$ cat src/rtl/types_pkg.sv
// types_pkg: shared time-of-day types, timing constants and converter FSM states.
// Contents:
//   time_t        - packed BCD hh:mm:ss.mmm, one 4-bit digit per field, most significant first
//   SEC_PER_*     - seconds per day, hour and minute
//   tod_state_t   - states of the binary-to-BCD time-of-day converter
package types_pkg;
  typedef struct packed {
    logic [3:0] t_10h, t_1h, t_10m, t_1m, t_10s, t_1s, t_100ms, t_10ms, t_1ms;
  } time_t;
  localparam int unsigned SEC_PER_DAY  = 86400;
  localparam int unsigned SEC_PER_HOUR = 3600;
  localparam int unsigned SEC_PER_MIN  = 60;
  typedef enum logic [3:0] {
    IDLE, ADJ, D_DAY, D_HR, D_MIN, D_H10, D_M10, D_S10, DONE
  } tod_state_t;
endpackage

$ cat src/rtl/tod_bcd_conv_divmod.sv
// seq_divmod: unsigned restoring divider, one quotient bit per cycle.
// Ports:
//   clk, rst_n          - clock, asynchronous active-low reset (clears the divider)
//   start               - 1-cycle pulse; captures dividend and divisor
//   dividend, divisor   - W-bit unsigned operands
//   done                - 1-cycle pulse W+1 cycles after start; quot/rem valid then
//   quot, rem           - W-bit quotient and remainder
module seq_divmod #(
  parameter int W = 34
) (
  input  logic         clk,
  input  logic         rst_n,
  input  logic         start,
  input  logic [W-1:0] dividend,
  input  logic [W-1:0] divisor,
  output logic         done,
  output logic [W-1:0] quot,
  output logic [W-1:0] rem
);
  localparam int CW = $clog2(W + 1);
  logic [CW-1:0] cnt_q;
  logic [W-1:0]  dvs_q;
  logic [W:0]    trial;
  logic          ge;
  // quot doubles as the dividend shift register; its MSB feeds the partial remainder
  assign trial = {rem, quot[W-1]};
  assign ge    = trial >= {1'b0, dvs_q};
  always_ff @(posedge clk or negedge rst_n) begin
    if (!rst_n) begin
      cnt_q <= '0;
      dvs_q <= '0;
      quot  <= '0;
      rem   <= '0;
      done  <= 1'b0;
    end else begin
      done <= cnt_q == CW'(1);
      if (start) begin
        cnt_q <= CW'(W);
        dvs_q <= divisor;
        quot  <= dividend;
        rem   <= '0;
      end else if (cnt_q != '0) begin
        cnt_q <= cnt_q - CW'(1);
        quot  <= {quot[W-2:0], ge};
        rem   <= ge ? W'(trial - {1'b0, dvs_q}) : trial[W-1:0];
      end
    end
  end
endmodule

$ cat src/rtl/tod_bcd_conv.sv
// tod_bcd_conv: converts NTP seconds plus a signed timezone offset into a BCD time-of-day set word.
// Ports:
//   clk, rst_n   - clock, asynchronous active-low reset
//   load         - 1-cycle request; samples sec_in and tz_off when idle
//   sec_in       - unsigned NTP seconds
//   tz_off       - signed timezone offset in seconds
//   busy         - conversion in progress (includes the set cycle)
//   set          - 1-cycle pulse when set_time is updated
//   set_time     - BCD hh:mm:ss.000, held between conversions
//   load_err     - 1-cycle pulse when load arrives while busy
module tod_bcd_conv
  import types_pkg::*;
#(
  parameter int DIV_W = 34,
  parameter int TZ_W  = 18
) (
  input  logic            clk,
  input  logic            rst_n,
  input  logic            load,
  input  logic [31:0]     sec_in,
  input  logic [TZ_W-1:0] tz_off,
  output logic            busy,
  output logic            set,
  output time_t           set_time,
  output logic            load_err
);
  tod_state_t       state_q;
  logic [31:0]      sec_q;
  logic [TZ_W-1:0]  tz_q;
  logic [DIV_W-1:0] dvd_q, dvs_q, adj_raw, adj, dv_q, dv_r;
  logic             go_q, dv_done;
  logic [4:0]       hr_q;
  logic [5:0]       mn_q, sc_q;
  logic [3:0]       h10_q, h1_q, m10_q, m1_q;
  logic             unused_ok;
  assign adj_raw   = DIV_W'(sec_q) + {{(DIV_W-TZ_W){tz_q[TZ_W-1]}}, tz_q};
  // a negative sum can only come from a westward offset exceeding sec_in; wrap into the previous day
  assign adj       = adj_raw[DIV_W-1] ? adj_raw + DIV_W'(SEC_PER_DAY) : adj_raw;
  assign unused_ok = ^dv_q[DIV_W-1:6];
  seq_divmod #(.W(DIV_W)) u_div (
    .clk      (clk),
    .rst_n    (rst_n),
    .start    (go_q),
    .dividend (dvd_q),
    .divisor  (dvs_q),
    .done     (dv_done),
    .quot     (dv_q),
    .rem      (dv_r)
  );
  always_ff @(posedge clk or negedge rst_n) begin
    if (!rst_n) begin
      state_q  <= IDLE;
      sec_q    <= '0;
      tz_q     <= '0;
      dvd_q    <= '0;
      dvs_q    <= '0;
      go_q     <= 1'b0;
      hr_q     <= '0;
      mn_q     <= '0;
      sc_q     <= '0;
      h10_q    <= '0;
      h1_q     <= '0;
      m10_q    <= '0;
      m1_q     <= '0;
      busy     <= 1'b0;
      set      <= 1'b0;
      set_time <= '0;
      load_err <= 1'b0;
    end else begin
      go_q     <= 1'b0;
      set      <= 1'b0;
      load_err <= load && state_q != IDLE;
      case (state_q)
        IDLE: if (load) begin
          sec_q   <= sec_in;
          tz_q    <= tz_off;
          busy    <= 1'b1;
          state_q <= ADJ;
        end
        ADJ: begin
          dvd_q   <= adj;
          dvs_q   <= DIV_W'(SEC_PER_DAY);
          go_q    <= 1'b1;
          state_q <= D_DAY;
        end
        D_DAY: if (dv_done) begin
          dvd_q   <= dv_r;
          dvs_q   <= DIV_W'(SEC_PER_HOUR);
          go_q    <= 1'b1;
          state_q <= D_HR;
        end
        D_HR: if (dv_done) begin
          hr_q    <= dv_q[4:0];
          dvd_q   <= dv_r;
          dvs_q   <= DIV_W'(SEC_PER_MIN);
          go_q    <= 1'b1;
          state_q <= D_MIN;
        end
        D_MIN: if (dv_done) begin
          mn_q    <= dv_q[5:0];
          sc_q    <= dv_r[5:0];
          dvd_q   <= DIV_W'(hr_q);
          dvs_q   <= DIV_W'(10);
          go_q    <= 1'b1;
          state_q <= D_H10;
        end
        D_H10: if (dv_done) begin
          h10_q   <= dv_q[3:0];
          h1_q    <= dv_r[3:0];
          dvd_q   <= DIV_W'(mn_q);
          go_q    <= 1'b1;
          state_q <= D_M10;
        end
        D_M10: if (dv_done) begin
          m10_q   <= dv_q[3:0];
          m1_q    <= dv_r[3:0];
          dvd_q   <= DIV_W'(sc_q);
          go_q    <= 1'b1;
          state_q <= D_S10;
        end
        D_S10: if (dv_done) begin
          set_time <= '{t_10h: h10_q, t_1h: h1_q, t_10m: m10_q, t_1m: m1_q,
                        t_10s: dv_q[3:0], t_1s: dv_r[3:0], default: 4'd0};
          set      <= 1'b1;
          state_q  <= DONE;
        end
        DONE: begin
          busy    <= 1'b0;
          state_q <= IDLE;
        end
        default: state_q <= IDLE;
      endcase
    end
  end
endmodule

$ cat config.mk
export PLATFORM = ihp-sg13g2
export DESIGN_NAME = tod_bcd_conv
export DESIGN_NICKNAME = d
export VERILOG_FILES = /design/src/rtl/types_pkg.sv /design/src/rtl/tod_bcd_conv_divmod.sv /design/src/rtl/tod_bcd_conv.sv
export SDC_FILE = /design/constraint.sdc
export NUM_CORES = 1
export LEC_CHECK = 0
export ABC_AREA = 1
export BUFFER_PORTS_ARGS = -buffer_cell sg13g2_buf_2
export CORE_AREA = 18 18 208 211
export CTS_CLUSTER_DIAMETER = 60
export DETAILED_ROUTE_END_ITERATION = 10
export DIE_AREA = 0 0 226 229
export PLACE_DENSITY_LB_ADDON = 0.3
export SYNTH_ARGS = -nofsm -noshare
export SYNTH_HDL_FRONTEND = slang
export SYNTH_SLANG_ARGS = --single-unit
$ cat constraint.sdc
create_clock -name clk -period 6.47 [get_ports clk]
set_input_delay 0 -clock clk [delete_from_list [all_inputs] [get_ports clk]]
set_output_delay 0 -clock clk [all_outputs]
set_load 0.03 [all_outputs]
==> out/results.tsv, run 1 <==
metric	value	unit
drtIter0Drc	625	
rrSetupSlack	3.61	ns
path_max_fanout	6	
pre_cts_ws	3.62	ns
area_growth	15.8	%
p_seq_share	58.7	%
grt_pass1_wl	69.4	mm
clockBufferDepth	3	
critical-path-max-stage-delay	0.22	ns
drv_cap	0	
ys_types	36	
hold_path_end	tz_q[10]$_DFFE_PN0P_	
num_rows	50	
p_int	2.84	mW
clock-root-buffer	buf_8	
yosysMostFrequentCell	nand2_1	
fin_skew	0.00841	ns
yosysSeqAreaShare	50.9	%
netlist_area	0.0227	sq mm
min_period	2.86	ns
path_clk_slew	0.02	ns
grt.overflow.total	0	
die_area	0.0518	sq mm
relSlewSlack	87.3	%
grt_pass1_vias	10779	
endpoint_kind	flop	
ys_top_cells_by_count	nand2_1, dfrbpq_1, o21ai_1	
dr.pass1.iters	5	
setup_violations	0	
required	6.63	ns
crit_type	reg2reg	
hold-worst-slack	0.257	ns
dpl-instance-area	0.0237	sq mm
grt_antenna_before_repair	0	
status	finished, final reports clean	
grt.total_usage	11.1	%
ys_ff_latch	236	
rsz0062_at_grt	no	
switchingPower	0.469	mW
grt_max_degree	9	
yosys.area.top_type	dfrbpq_1	
cts-buffers-inserted	41	
fmax	0.349	GHz
total_power	3.31	mW
dr_total_vias	10820	
vias_per_cell	6.23	
synthCells	1508	
cts_tree	done	
synthFlopType	dfrbpq_1	
wl_metal4	1.80	mm
die_h	229	um
gp_congestion	0.527	
final_area	0.0263	sq mm
clock_latency	0.29	ns
slowest_stage	dfrbpq_1	
critPathArrivalTime	3.03	ns
synth.area.top_cells	dfrbpq_1, nand2_1, o21ai_1	
finalHoldViolCount	0	
wl_metal2	22.1	mm
r2r_cells	25	
drt-total-wl	43.2	mm
vdd_drop_max	2.99	mV
final_net_count	1784	
final_cells	1736	
p_sw_share	14.2	%
worst_pin_slew	0.319	ns
synth_area_per_cell	15.1	sq um
fin_ws	3.61	ns
fin_crit_sh	44.3	%
reg2reg_to	u_div.rem[9]$_DFFE_PN0P_	
pwr-share-comb	1.8	%
ioPinCount	92	
power.leakage	788	nW
finish.utilization	73.4	%
antenna_cells	0	
wl_per_cell	24.9	um
tapCellCount	0	
cpMostUsedCell	o21ai_1	
hpwl	30.9	mm
wl_metal3	19.2	mm
portBuffers	79	
dieWidth	226	um
hold_path.class	in2reg	
slew_violations	0	
drive_above_1_share	11.0	%
coreArea	0.0358	sq mm
whs_path_depth	4	
fanout_violations	0	
pwr-share-clk	39.5	%
synth_top_area_share	50.9	%
r2r_start	u_div.rem[1]$_DFFE_PN0P_	
power-per-cell-area	126	mW/mm^2
post-place-cells	1636	
drc	0	
fin_setup_tns	0	ns
numClockSinks	236	
ant_nets	0	
initial_core_util	63.4	%
ys.warnings.count	1	
startpoint_type	flop	
worstHoldStart	tz_off[10]	
h-tree-depth	3	
## routing by layer
metal   GRT usage (%)  part of all wire, %  vias to the layer above
Metal5              0                 0.13                        -
Metal4          0.309                  4.2                        8
Metal3           17.4                   44                      300
Metal2           27.9                   51                     4959
Metal1              -                    -                     5553
## critical path, delay by kind of cell (launching register included)
family,cells,cell delay (ns)
buffers and inverters,4,0.39
DFF,1,0.22
xor gates and xnor gates,1,0.15
and+or+nand+nor,13,1.19
AOI/OAI and AO/OA,7,0.79
## worst max-delay path by stage
| stage | to | slack (ns) | from | cells after the start |
|---|---|---|---|---|
| after floorplan | dvd_q[31]$_DFFE_PN0P_ | 4.10 | tz_q[1]$_DFFE_PN0P_ | 28 |
| after global placement | dvd_q[20]$_DFFE_PN0P_ | 3.74 | tz_q[1]$_DFFE_PN0P_ | 28 |
| after detailed placement | dvd_q[20]$_DFFE_PN0P_ | 3.62 | tz_q[1]$_DFFE_PN0P_ | 28 |
| after CTS | dvd_q[20]$_DFFE_PN0P_ | 3.60 | tz_q[1]$_DFFE_PN0P_ | 28 |
| after global routing | dvd_q[20]$_DFFE_PN0P_ | 3.26 | tz_q[1]$_DFFE_PN0P_ | 28 |
| final | u_div.rem[9]$_DFFE_PN0P_ | 3.61 | u_div.rem[1]$_DFFE_PN0P_ | 25 |
## kinds of logic (layout without fill, tap and decap cells)
family	after synthesis	count (layout)	share of synthesized area, %
buf+inv	253	470	7.32
other cells	1	12	0.0320
compound gates	334	334	14.1
simple gates	592	592	21.2
xor+xnor	57	57	3.64
flops	236	236	50.9
mux	35	35	2.80
## cells in the final DEF (no fill, tap or decap), types with 11 or more instances in the layout
| master | count |
|---|---|
| nand2_1 | 237 |
| dfrbpq_1 | 236 |
| o21ai_1 | 167 |
| inv_1 | 165 |
| nor2_1 | 157 |
| buf_1 | 123 |
| a21oi_1 | 107 |
| buf_2 | 79 |
| nand3_1 | 77 |
| dlygate4sd3_1 | 52 |
| a22oi_1 | 40 |
| nand2_2 | 38 |
| mux2_1 | 34 |
| buf_16 | 33 |
| xnor2_1 | 32 |
| xor2_1 | 25 |
| nor2b_1 | 24 |
| a21oi_2 | 14 |
| tielo | 12 |
| nand2b_1 | 11 |
| buf_8 | 11 |
## power by group through the flow
stage                     Sequential (mW)  Combinational, mW  Clock [mW]
after floorplan                      1.96            0.00574           0
after global placement               1.96             0.0379           0
after detailed placement             1.96             0.0387           0
after CTS                            1.94             0.0576        1.31
after global routing                 1.94             0.0641        1.36
final                                1.94             0.0599        1.31
## timing repair
item,4_1_cts,5_1_grt
setup buffers,0,0
hold buffers,52,0
gates resized for setup,0,0
endpoints found under the hold margin,57,0
## layout make-up
type | count | area [sq um]
fillers | 1506 | 9530
flip-flops and latches | 236 | 11600
clock inverters | 4 | 29.0
inverters | 168 | 927
repair buffers | 254 | 2460
multi-input cells | 1018 | 9480
tie cells | 12 | 87.1
clock buffers | 44 | 1760
## flip-flops by register name, indices dropped and copies added (netlist names)
signal,count
dvd_q,34
u_div.quot,34
u_div.rem,34
sec_q,32
set_time,24
tz_q,18
dvs_q,6
mn_q,6
sc_q,6
u_div.cnt_q,6
u_div.dvs_q,6
hr_q,5
h10_q,4
h1_q,4
m10_q,4
m1_q,4
state_q,4
busy,1
go_q,1
load_err,1
set,1
u_div.done,1
Power figures use the tool's default switching activity.
==> run 2: changes to the inputs <==
--- a/config.mk
+++ b/config.mk
@@ -7,10 +7,10 @@
 export LEC_CHECK = 0
 export ABC_AREA = 1
 export BUFFER_PORTS_ARGS = -buffer_cell sg13g2_buf_2
-export CORE_AREA = 18 18 208 211
+export CORE_AREA = 18 18 214 217
 export CTS_CLUSTER_DIAMETER = 60
 export DETAILED_ROUTE_END_ITERATION = 10
-export DIE_AREA = 0 0 226 229
+export DIE_AREA = 0 0 232 235
 export PLACE_DENSITY_LB_ADDON = 0.3
 export SYNTH_ARGS = -nofsm -noshare
 export SYNTH_HDL_FRONTEND = slang
==> constraint.sdc (replaced) <==
create_clock -name clk -period 3 [get_ports clk]
set_input_delay 0 -clock clk [delete_from_list [all_inputs] [get_ports clk]]
set_output_delay 0 -clock clk [all_outputs]
set_load 0.03 [all_outputs]
==> run 2 against run 1 <==
  * Routed wire length shrank 1.3%
  * Clock skew fell by 0.00055 ns
  * Combinational power grew 110%
  * Worst setup slack got worse by 3.3 ns
  * Sequential share of layout area down 0.17 points
  * Maximum frequency is 4.8% higher
  * Cell count grew 0.69%
  * Power grew 110%
  * Die area up 5.3%
  * Via count fell by 1.9%
  * Largest cell class unchanged
==> out/results.tsv, run 2 (synthesis results as in run 1) <==
metric	value	unit	change
relSlewSlack	84.4	%	-2.9 points
r2r_start	u_div.rem[1]$_DFFE_PN0P_		
drive_above_1_share	11.5	%	+0.50 points
dieWidth	232	um	+2.7%
dr.pass1.iters	5		unchanged
hold_path_end	sec_q[23]$_DFFE_PN0P_		
coreArea	0.0384	sq mm	+7.2%
rrSetupSlack	0.27	ns	-3.34 ns
portBuffers	79		unchanged
die_h	235	um	+2.6%
worst_pin_slew	0.392	ns	+0.0725 ns
r2r_cells	24		-4.0%
num_rows	52		+4.0%
tapCellCount	0		unchanged
drv_cap	0		unchanged
whs_path_depth	4		unchanged
ioPinCount	92		unchanged
vias_per_cell	6.07		-2.6%
crit_type	reg2reg		
setup_violations	0		unchanged
pre_cts_ws	0.207	ns	-3.41 ns
cpMostUsedCell	nand3_1		
mostFrequentLayoutCell	nand2_1		
final_cells	1748		+0.69%
endpoint_kind	flop		
reg_top3	dvd_q x34, u_div.quot x34, u_div.rem x34		
path_max_fanout	5		-1
fmax	0.366	GHz	+4.8%
dpl-instance-area	0.0237	sq mm	+0.14%
required	3.16	ns	-3.47 ns
grt_pass1_vias	10733		-0.43%
power-per-cell-area	268	mW/mm^2	+110%
grt_antenna_before_repair	0		unchanged
finalHoldViolCount	0		unchanged
min_period	2.73	ns	-0.131 ns
status	finished, final reports clean		
post-place-cells	1639		+0.18%
dr_total_vias	10610		-1.9%
grt.total_usage	10.4	%	-0.69 points
critPathArrivalTime	2.89	ns	-0.14 ns
final_net_count	1797		+0.73%
drtIter0Drc	704		+13%
grt.overflow.total	0		unchanged
fin_skew	0.00786	ns	-0.000551 ns
grt_pass1_wl	69.0	mm	-0.56%
path_clk_slew	0.02	ns	about the same
cts-buffers-inserted	40		-2.4%
drc	0		unchanged
area_growth	16.2	%	
antenna_cells	0		unchanged
vdd_drop_max	5.33	mV	+78%
startpoint_type	flop		
gp_congestion	0.524		-0.68%
reg2reg_to	u_div.rem[33]$_DFFE_PN0P_		
worstHoldStart	sec_in[23]		
crit_chain	xor2_1 > nor2_1 > a21oi_1 > a21oi_2 > o21ai_1 > a21oi_2 > nor2_2 > inv_1 > nand3_1 > nand2_1 > nand2b_1 > o21ai_1 > nand3_1 > nand2_1 > nand4_1 > nand2_2 > inv_2 > nand3_1 > buf_1 > nor3_2 > nand4_1 > xnor2_1 > nand3_1 > o21ai_1		
clockBufferDepth	3		unchanged
fin_setup_tns	0	ns	unchanged
grt_max_degree	9		unchanged
ant_nets	0		unchanged
final_cell_mix	nand2_1, dfrbpq_1, o21ai_1, inv_1, nor2_1		
drt-total-wl	42.6	mm	-1.3%
slew_violations	0		unchanged
initial_core_util	59.1	%	-4.2 points
numClockSinks	236		unchanged
slowest_stage	dfrbpq_1		
final_area	0.0264	sq mm	+0.38%
cts_tree	done		
critical-path-max-stage-delay	0.24	ns	+0.02 ns
wl_per_cell	24.4	um	-2.0%
finish.utilization	68.7	%	-4.6 points
fanout_violations	0		unchanged
fin_crit_sh	91.1	%	+47 points
die_area	0.0545	sq mm	+5.3%
clock-root-buffer	buf_8		
h-tree-depth	3		unchanged
fin_ws	0.268	ns	-3.34 ns
hpwl	31.3	mm	+1.3%
hold_path.class	in2reg		
power.leakage	937	nW	+19%
clock_latency	0.29	ns	about the same
[run 2: changes by cell type in the layout (fill, tap and decap cells not counted), sizes merged]
cell and delta:
inv -1, buf +13
[run 2: how the worst max path moves through the flow]
stage,startpoint,to,cells after the start
floorplan,tz_q[1]$_DFFE_PN0P_,dvd_q[31]$_DFFE_PN0P_,28
global placement,sec_q[1]$_DFFE_PN0P_,dvd_q[20]$_DFFE_PN0P_,28
detailed placement,tz_q[1]$_DFFE_PN0P_,dvd_q[20]$_DFFE_PN0P_,28
CTS,sec_q[1]$_DFFE_PN0P_,dvd_q[20]$_DFFE_PN0P_,28
global route,u_div.rem[1]$_DFFE_PN0P_,u_div.rem[24]$_DFFE_PN0P_,25
finish,u_div.rem[1]$_DFFE_PN0P_,u_div.rem[33]$_DFFE_PN0P_,24
[run 2: final cells by class]
type                    count  area, sq um
multi-input cells        1018         9490
repair buffers            268         2590
inverters                 168          927
flip-flops and latches    236        11600
tie cells                  12         87.1
fillers                  1743        12000
clock inverters             3         16.3
clock buffers              43         1730
[run 2: what timing repair did]
action | CTS | global route
hold endpoints to repair | 54 | 0
resized for setup | 0 | 8
hold buffers | 52 | 0
setup buffers | 0 | 11
setup endpoints to repair | 0 | 38
[run 2: metrics by stage]
stage	hold slack, ns	total power, mW
2_1_floorplan	0.0918	4.24
3_3_place_gp	0.165	4.30
5_1_grt	0.225	7.22
3_5_place_dp	0.170	4.30
6_report	0.252	7.08
4_1_cts	0.223	7.09
[run 2: power by group]
group,total [mW],switching [mW],internal (mW)
combinational,0.128,0.0668,0.0612
clock,2.77,0.924,1.84
sequential,4.19,0.0000827,4.19
[run 2: per-layer routing]
| layer | wire, um | up-vias | part of all wire (%) | GRT usage [%] |
|---|---|---|---|---|
| Metal1 | - | 5579 | - | - |
| Metal3 | 18600 | 295 | 44 | 16.2 |
| Metal5 | 0 | - | 0 | 0 |
| Metal4 | 1830 | 0 | 4.3 | 0.469 |
| Metal2 | 22100 | 4736 | 52 | 26.2 |
[run 2: critical path, delay by kind of cell (launching register included)]
family          cells  cell delay (ns)
flops               1             0.24
xor+xnor            2             0.27
compound gates      6             0.65
simple gates       13             1.18
buf+inv             3             0.25
==> run 3: changes to the inputs <==
--- a/config.mk
+++ b/config.mk
@@ -7,10 +7,10 @@
 export LEC_CHECK = 0
 export ABC_AREA = 1
 export BUFFER_PORTS_ARGS = -buffer_cell sg13g2_buf_2
-export CORE_AREA = 18 18 214 217
+export CORE_AREA = 20 20 216 219
 export CTS_CLUSTER_DIAMETER = 60
 export DETAILED_ROUTE_END_ITERATION = 10
-export DIE_AREA = 0 0 232 235
+export DIE_AREA = 0 0 236 239
 export PLACE_DENSITY_LB_ADDON = 0.3
 export SYNTH_ARGS = -nofsm -noshare
 export SYNTH_HDL_FRONTEND = slang
==> constraint.sdc (replaced) <==
create_clock -name clk -period 2.8 [get_ports clk]
set_input_delay 0 -clock clk [delete_from_list [all_inputs] [get_ports clk]]
set_output_delay 0 -clock clk [all_outputs]
set_load 0.03 [all_outputs]
==> run 3 against run 2 <==
  * Critical path depth up 2
  * Clock-buffer cell count rose by 1
  * Cell area grew 1.5%
  * Via count up 3.0%
  * Worst setup slack got worse by 0.17 ns
  * Sequential power up 7.2%
  * First-iteration DRC count down 15%
==> out/results.tsv, run 3 (synthesis results as in run 1) <==
metric	value	unit	change
status	finished, final reports clean		
grt_pass1_vias	10802		+0.64%
power-per-cell-area	286	mW/mm^2	+6.5%
fin_ws	0.103	ns	-0.166 ns
drv_cap	0		unchanged
cts_tree	done		
cts-buffers-inserted	41		+2.5%
pre_cts_ws	0.0586	ns	-0.148 ns
whs_path_depth	4		unchanged
critPathArrivalTime	2.86	ns	-0.03 ns
die_area	0.0564	sq mm	+3.5%
clockBufferDepth	3		unchanged
cpMostUsedCell	nand2_2		
slowest_stage	dfrbpq_2		
pwr-share-comb	1.8	%	about the same
critical-path-max-stage-delay	0.19	ns	-0.05 ns
final_cell_mix	dfrbpq_1, nand2_1, o21ai_1, inv_1		
fanout_violations	0		unchanged
p_int	6.58	mW	+8.0%
dr_total_vias	10931		+3.0%
drc	0		unchanged
p_seq_share	58.6	%	-0.5 points
mostFrequentLayoutCell	dfrbpq_1		
path_clk_slew	0.03	ns	about the same
final_cells	1781		+1.9%
crit_family	simple AND/OR/NAND/NOR gates		
area_growth	17.9	%	
finalHoldViolCount	0		unchanged
r2r_cells	26		+8.3%
hpwl	31.4	mm	+0.34%
num_rows	51		-1.9%
wl_metal4	1.89	mm	+3.0%
switchingPower	1.07	mW	+8.4%
numClockSinks	236		unchanged
dr.pass1.iters	4		-1
regArea	0.0116	sq mm	about the same
die_h	239	um	+1.7%
drive_above_1_share	12.4	%	+0.91 points
reg_top3	dvd_q x34, u_div.quot x34, u_div.rem x34		
initial_core_util	60.2	%	+1.0 points
finish.utilization	70.9	%	+2.2 points
cp_num_buf_inv	1		-2
vias_per_cell	6.14		+1.1%
grt_pass1_wl	68.8	mm	-0.22%
antenna_cells	0		unchanged
final_net_count	1830		+1.8%
gp_congestion	0.538		+2.8%
grt.overflow.total	0		unchanged
p_sw_share	14.0	%	+0.047 points
tapCellCount	0		unchanged
ioPinCount	92		unchanged
clock-root-buffer	buf_8		
final.fill_count	1666		-4.4%
fmax	0.371	GHz	+1.3%
crit_type	reg2reg		
path_max_fanout	8		+3
coreArea	0.0378	sq mm	-1.7%
grt.total_usage	10.1	%	-0.34 points
hold_path.class	in2reg		
wl_metal2	22.9	mm	+3.3%
fin_skew	0.00736	ns	-0.000502 ns
portBuffers	79		unchanged
worst_pin_slew	0.429	ns	+0.0368 ns
wl_per_cell	24.6	um	+0.87%
drt-total-wl	43.8	mm	+2.8%
relSlewSlack	82.9	%	-1.5 points
total_power	7.66	mW	+8.1%
ant_nets	0		unchanged
grt_max_degree	9		unchanged
endpoint_kind	flop		
drtIter0Drc	599		-15%
power.leakage	883	nW	-5.8%
setup_violations	0		unchanged
slew_violations	0		unchanged
post-place-cells	1654		+0.92%
cp.depth	26		+8.3%
grt_antenna_before_repair	0		unchanged
pwr-share-clk	39.6	%	+0.5 points
clock_latency	0.29	ns	about the same
wl_metal3	19.0	mm	+2.1%
rsz0062_at_grt	yes		
dieWidth	236	um	+1.7%
multiInputGateArea	0.00955	sq mm	+0.69%
min_period	2.70	ns	-0.0344 ns
required	2.96	ns	-0.20 ns
fin_crit_sh	96.3	%	+5.3 points
vdd_drop_max	4.73	mV	-11%
startpoint_type	flop		
h-tree-depth	3		unchanged
-- run 3: per-layer routing --
layer | global-route usage, % | part of all wire, % | vias to the layer above
Metal1 | - | - | 5641
Metal2 | 25.1 | 52 | 4959
Metal3 | 15.9 | 43 | 328
Metal4 | 0.251 | 4.3 | 3
Metal5 | 0 | 0.021 | -
-- run 3: worst register-to-register path, stage by stage (launching register included) --
cell and delay, ns:
dfrbpq_2 0.19, xor2_1 0.15, nand2_2 0.08, nand2_2 0.04
nand3_1 0.13, nand2_2 0.07, nand3_1 0.11, nand2_2 0.06
nand2_1 0.07, xnor2_1 0.17, a21oi_2 0.13, nand3_1 0.19
nand2_2 0.07, nand2_2 0.07, nand2_2 0.05, nand2_2 0.06
a21oi_2 0.07, nand3_1 0.09, nor2_2 0.07, nand2_2 0.05
nor2_2 0.05, nand3_1 0.10, nor2b_2 0.07, nand3_1 0.12
nand2_2 0.13, buf_8 0.12, a21oi_2 0.06
-- run 3: timing repair --
| item | 4_1_cts | 5_1_grt |
|---|---|---|
| hold buffers | 52 | 0 |
| resized for setup | 0 | 29 |
| setup buffers | 0 | 28 |
| endpoints found under the setup margin | 0 | 49 |
| endpoints found under the hold margin | 52 | 0 |
-- run 3: layout make-up --
type / instances / share of cell area [%]
timing repair buffer: 300 / 10.7
inverter: 168 / 3.46
clock buffer: 44 / 6.64
sequential: 236 / 43.2
clock inverter: 3 / 0.0813
multi-input combinational: 1018 / 35.7
tie: 12 / 0.325
-- run 3: through the flow --
step | instance area, sq um | TNS [ns] | hold WS [ns]
2_1_floorplan | 22800 | 0 | 0.0918
3_3_place_gp | 23800 | 0 | 0.166
3_5_place_dp | 23800 | 0 | 0.171
4_1_cts | 26500 | 0 | 0.221
5_1_grt | 26800 | -2.06 | 0.236
6_report | 26800 | 0 | 0.259
-- run 3: final timing paths --
| path | startpoint | end | slack, ns |
|---|---|---|---|
| worst max-delay path | sec_q[1]$_DFFE_PN0P_ | dvd_q[17]$_DFFE_PN0P_ | 0.10 |
| worst min-delay path | tz_off[8] | tz_q[8]$_DFFE_PN0P_ | 0.26 |
| worst max register to register | sec_q[1]$_DFFE_PN0P_ | dvd_q[17]$_DFFE_PN0P_ | 0.10 |
| worst min register to register | u_div.cnt_q[2]$_DFFE_PN0P_ | u_div.done$_DFF_PN0_ | 0.29 |
| max in group asynchronous | rst_n | sc_q[0]$_DFFE_PN0P_ | 1.49 |
| min in group asynchronous | rst_n | sec_q[22]$_DFFE_PN0P_ | 0.37 |
-- run 3: power by group through the flow --
stage / registers, mW / logic (mW) / clock network [mW]
3_5_place_dp: 4.52 / 0.0890 / 0
5_1_grt: 4.49 / 0.147 / 3.15
3_3_place_gp: 4.52 / 0.0877 / 0
2_1_floorplan: 4.53 / 0.0131 / 0
6_report: 4.49 / 0.138 / 3.03
4_1_cts: 4.49 / 0.133 / 3.04
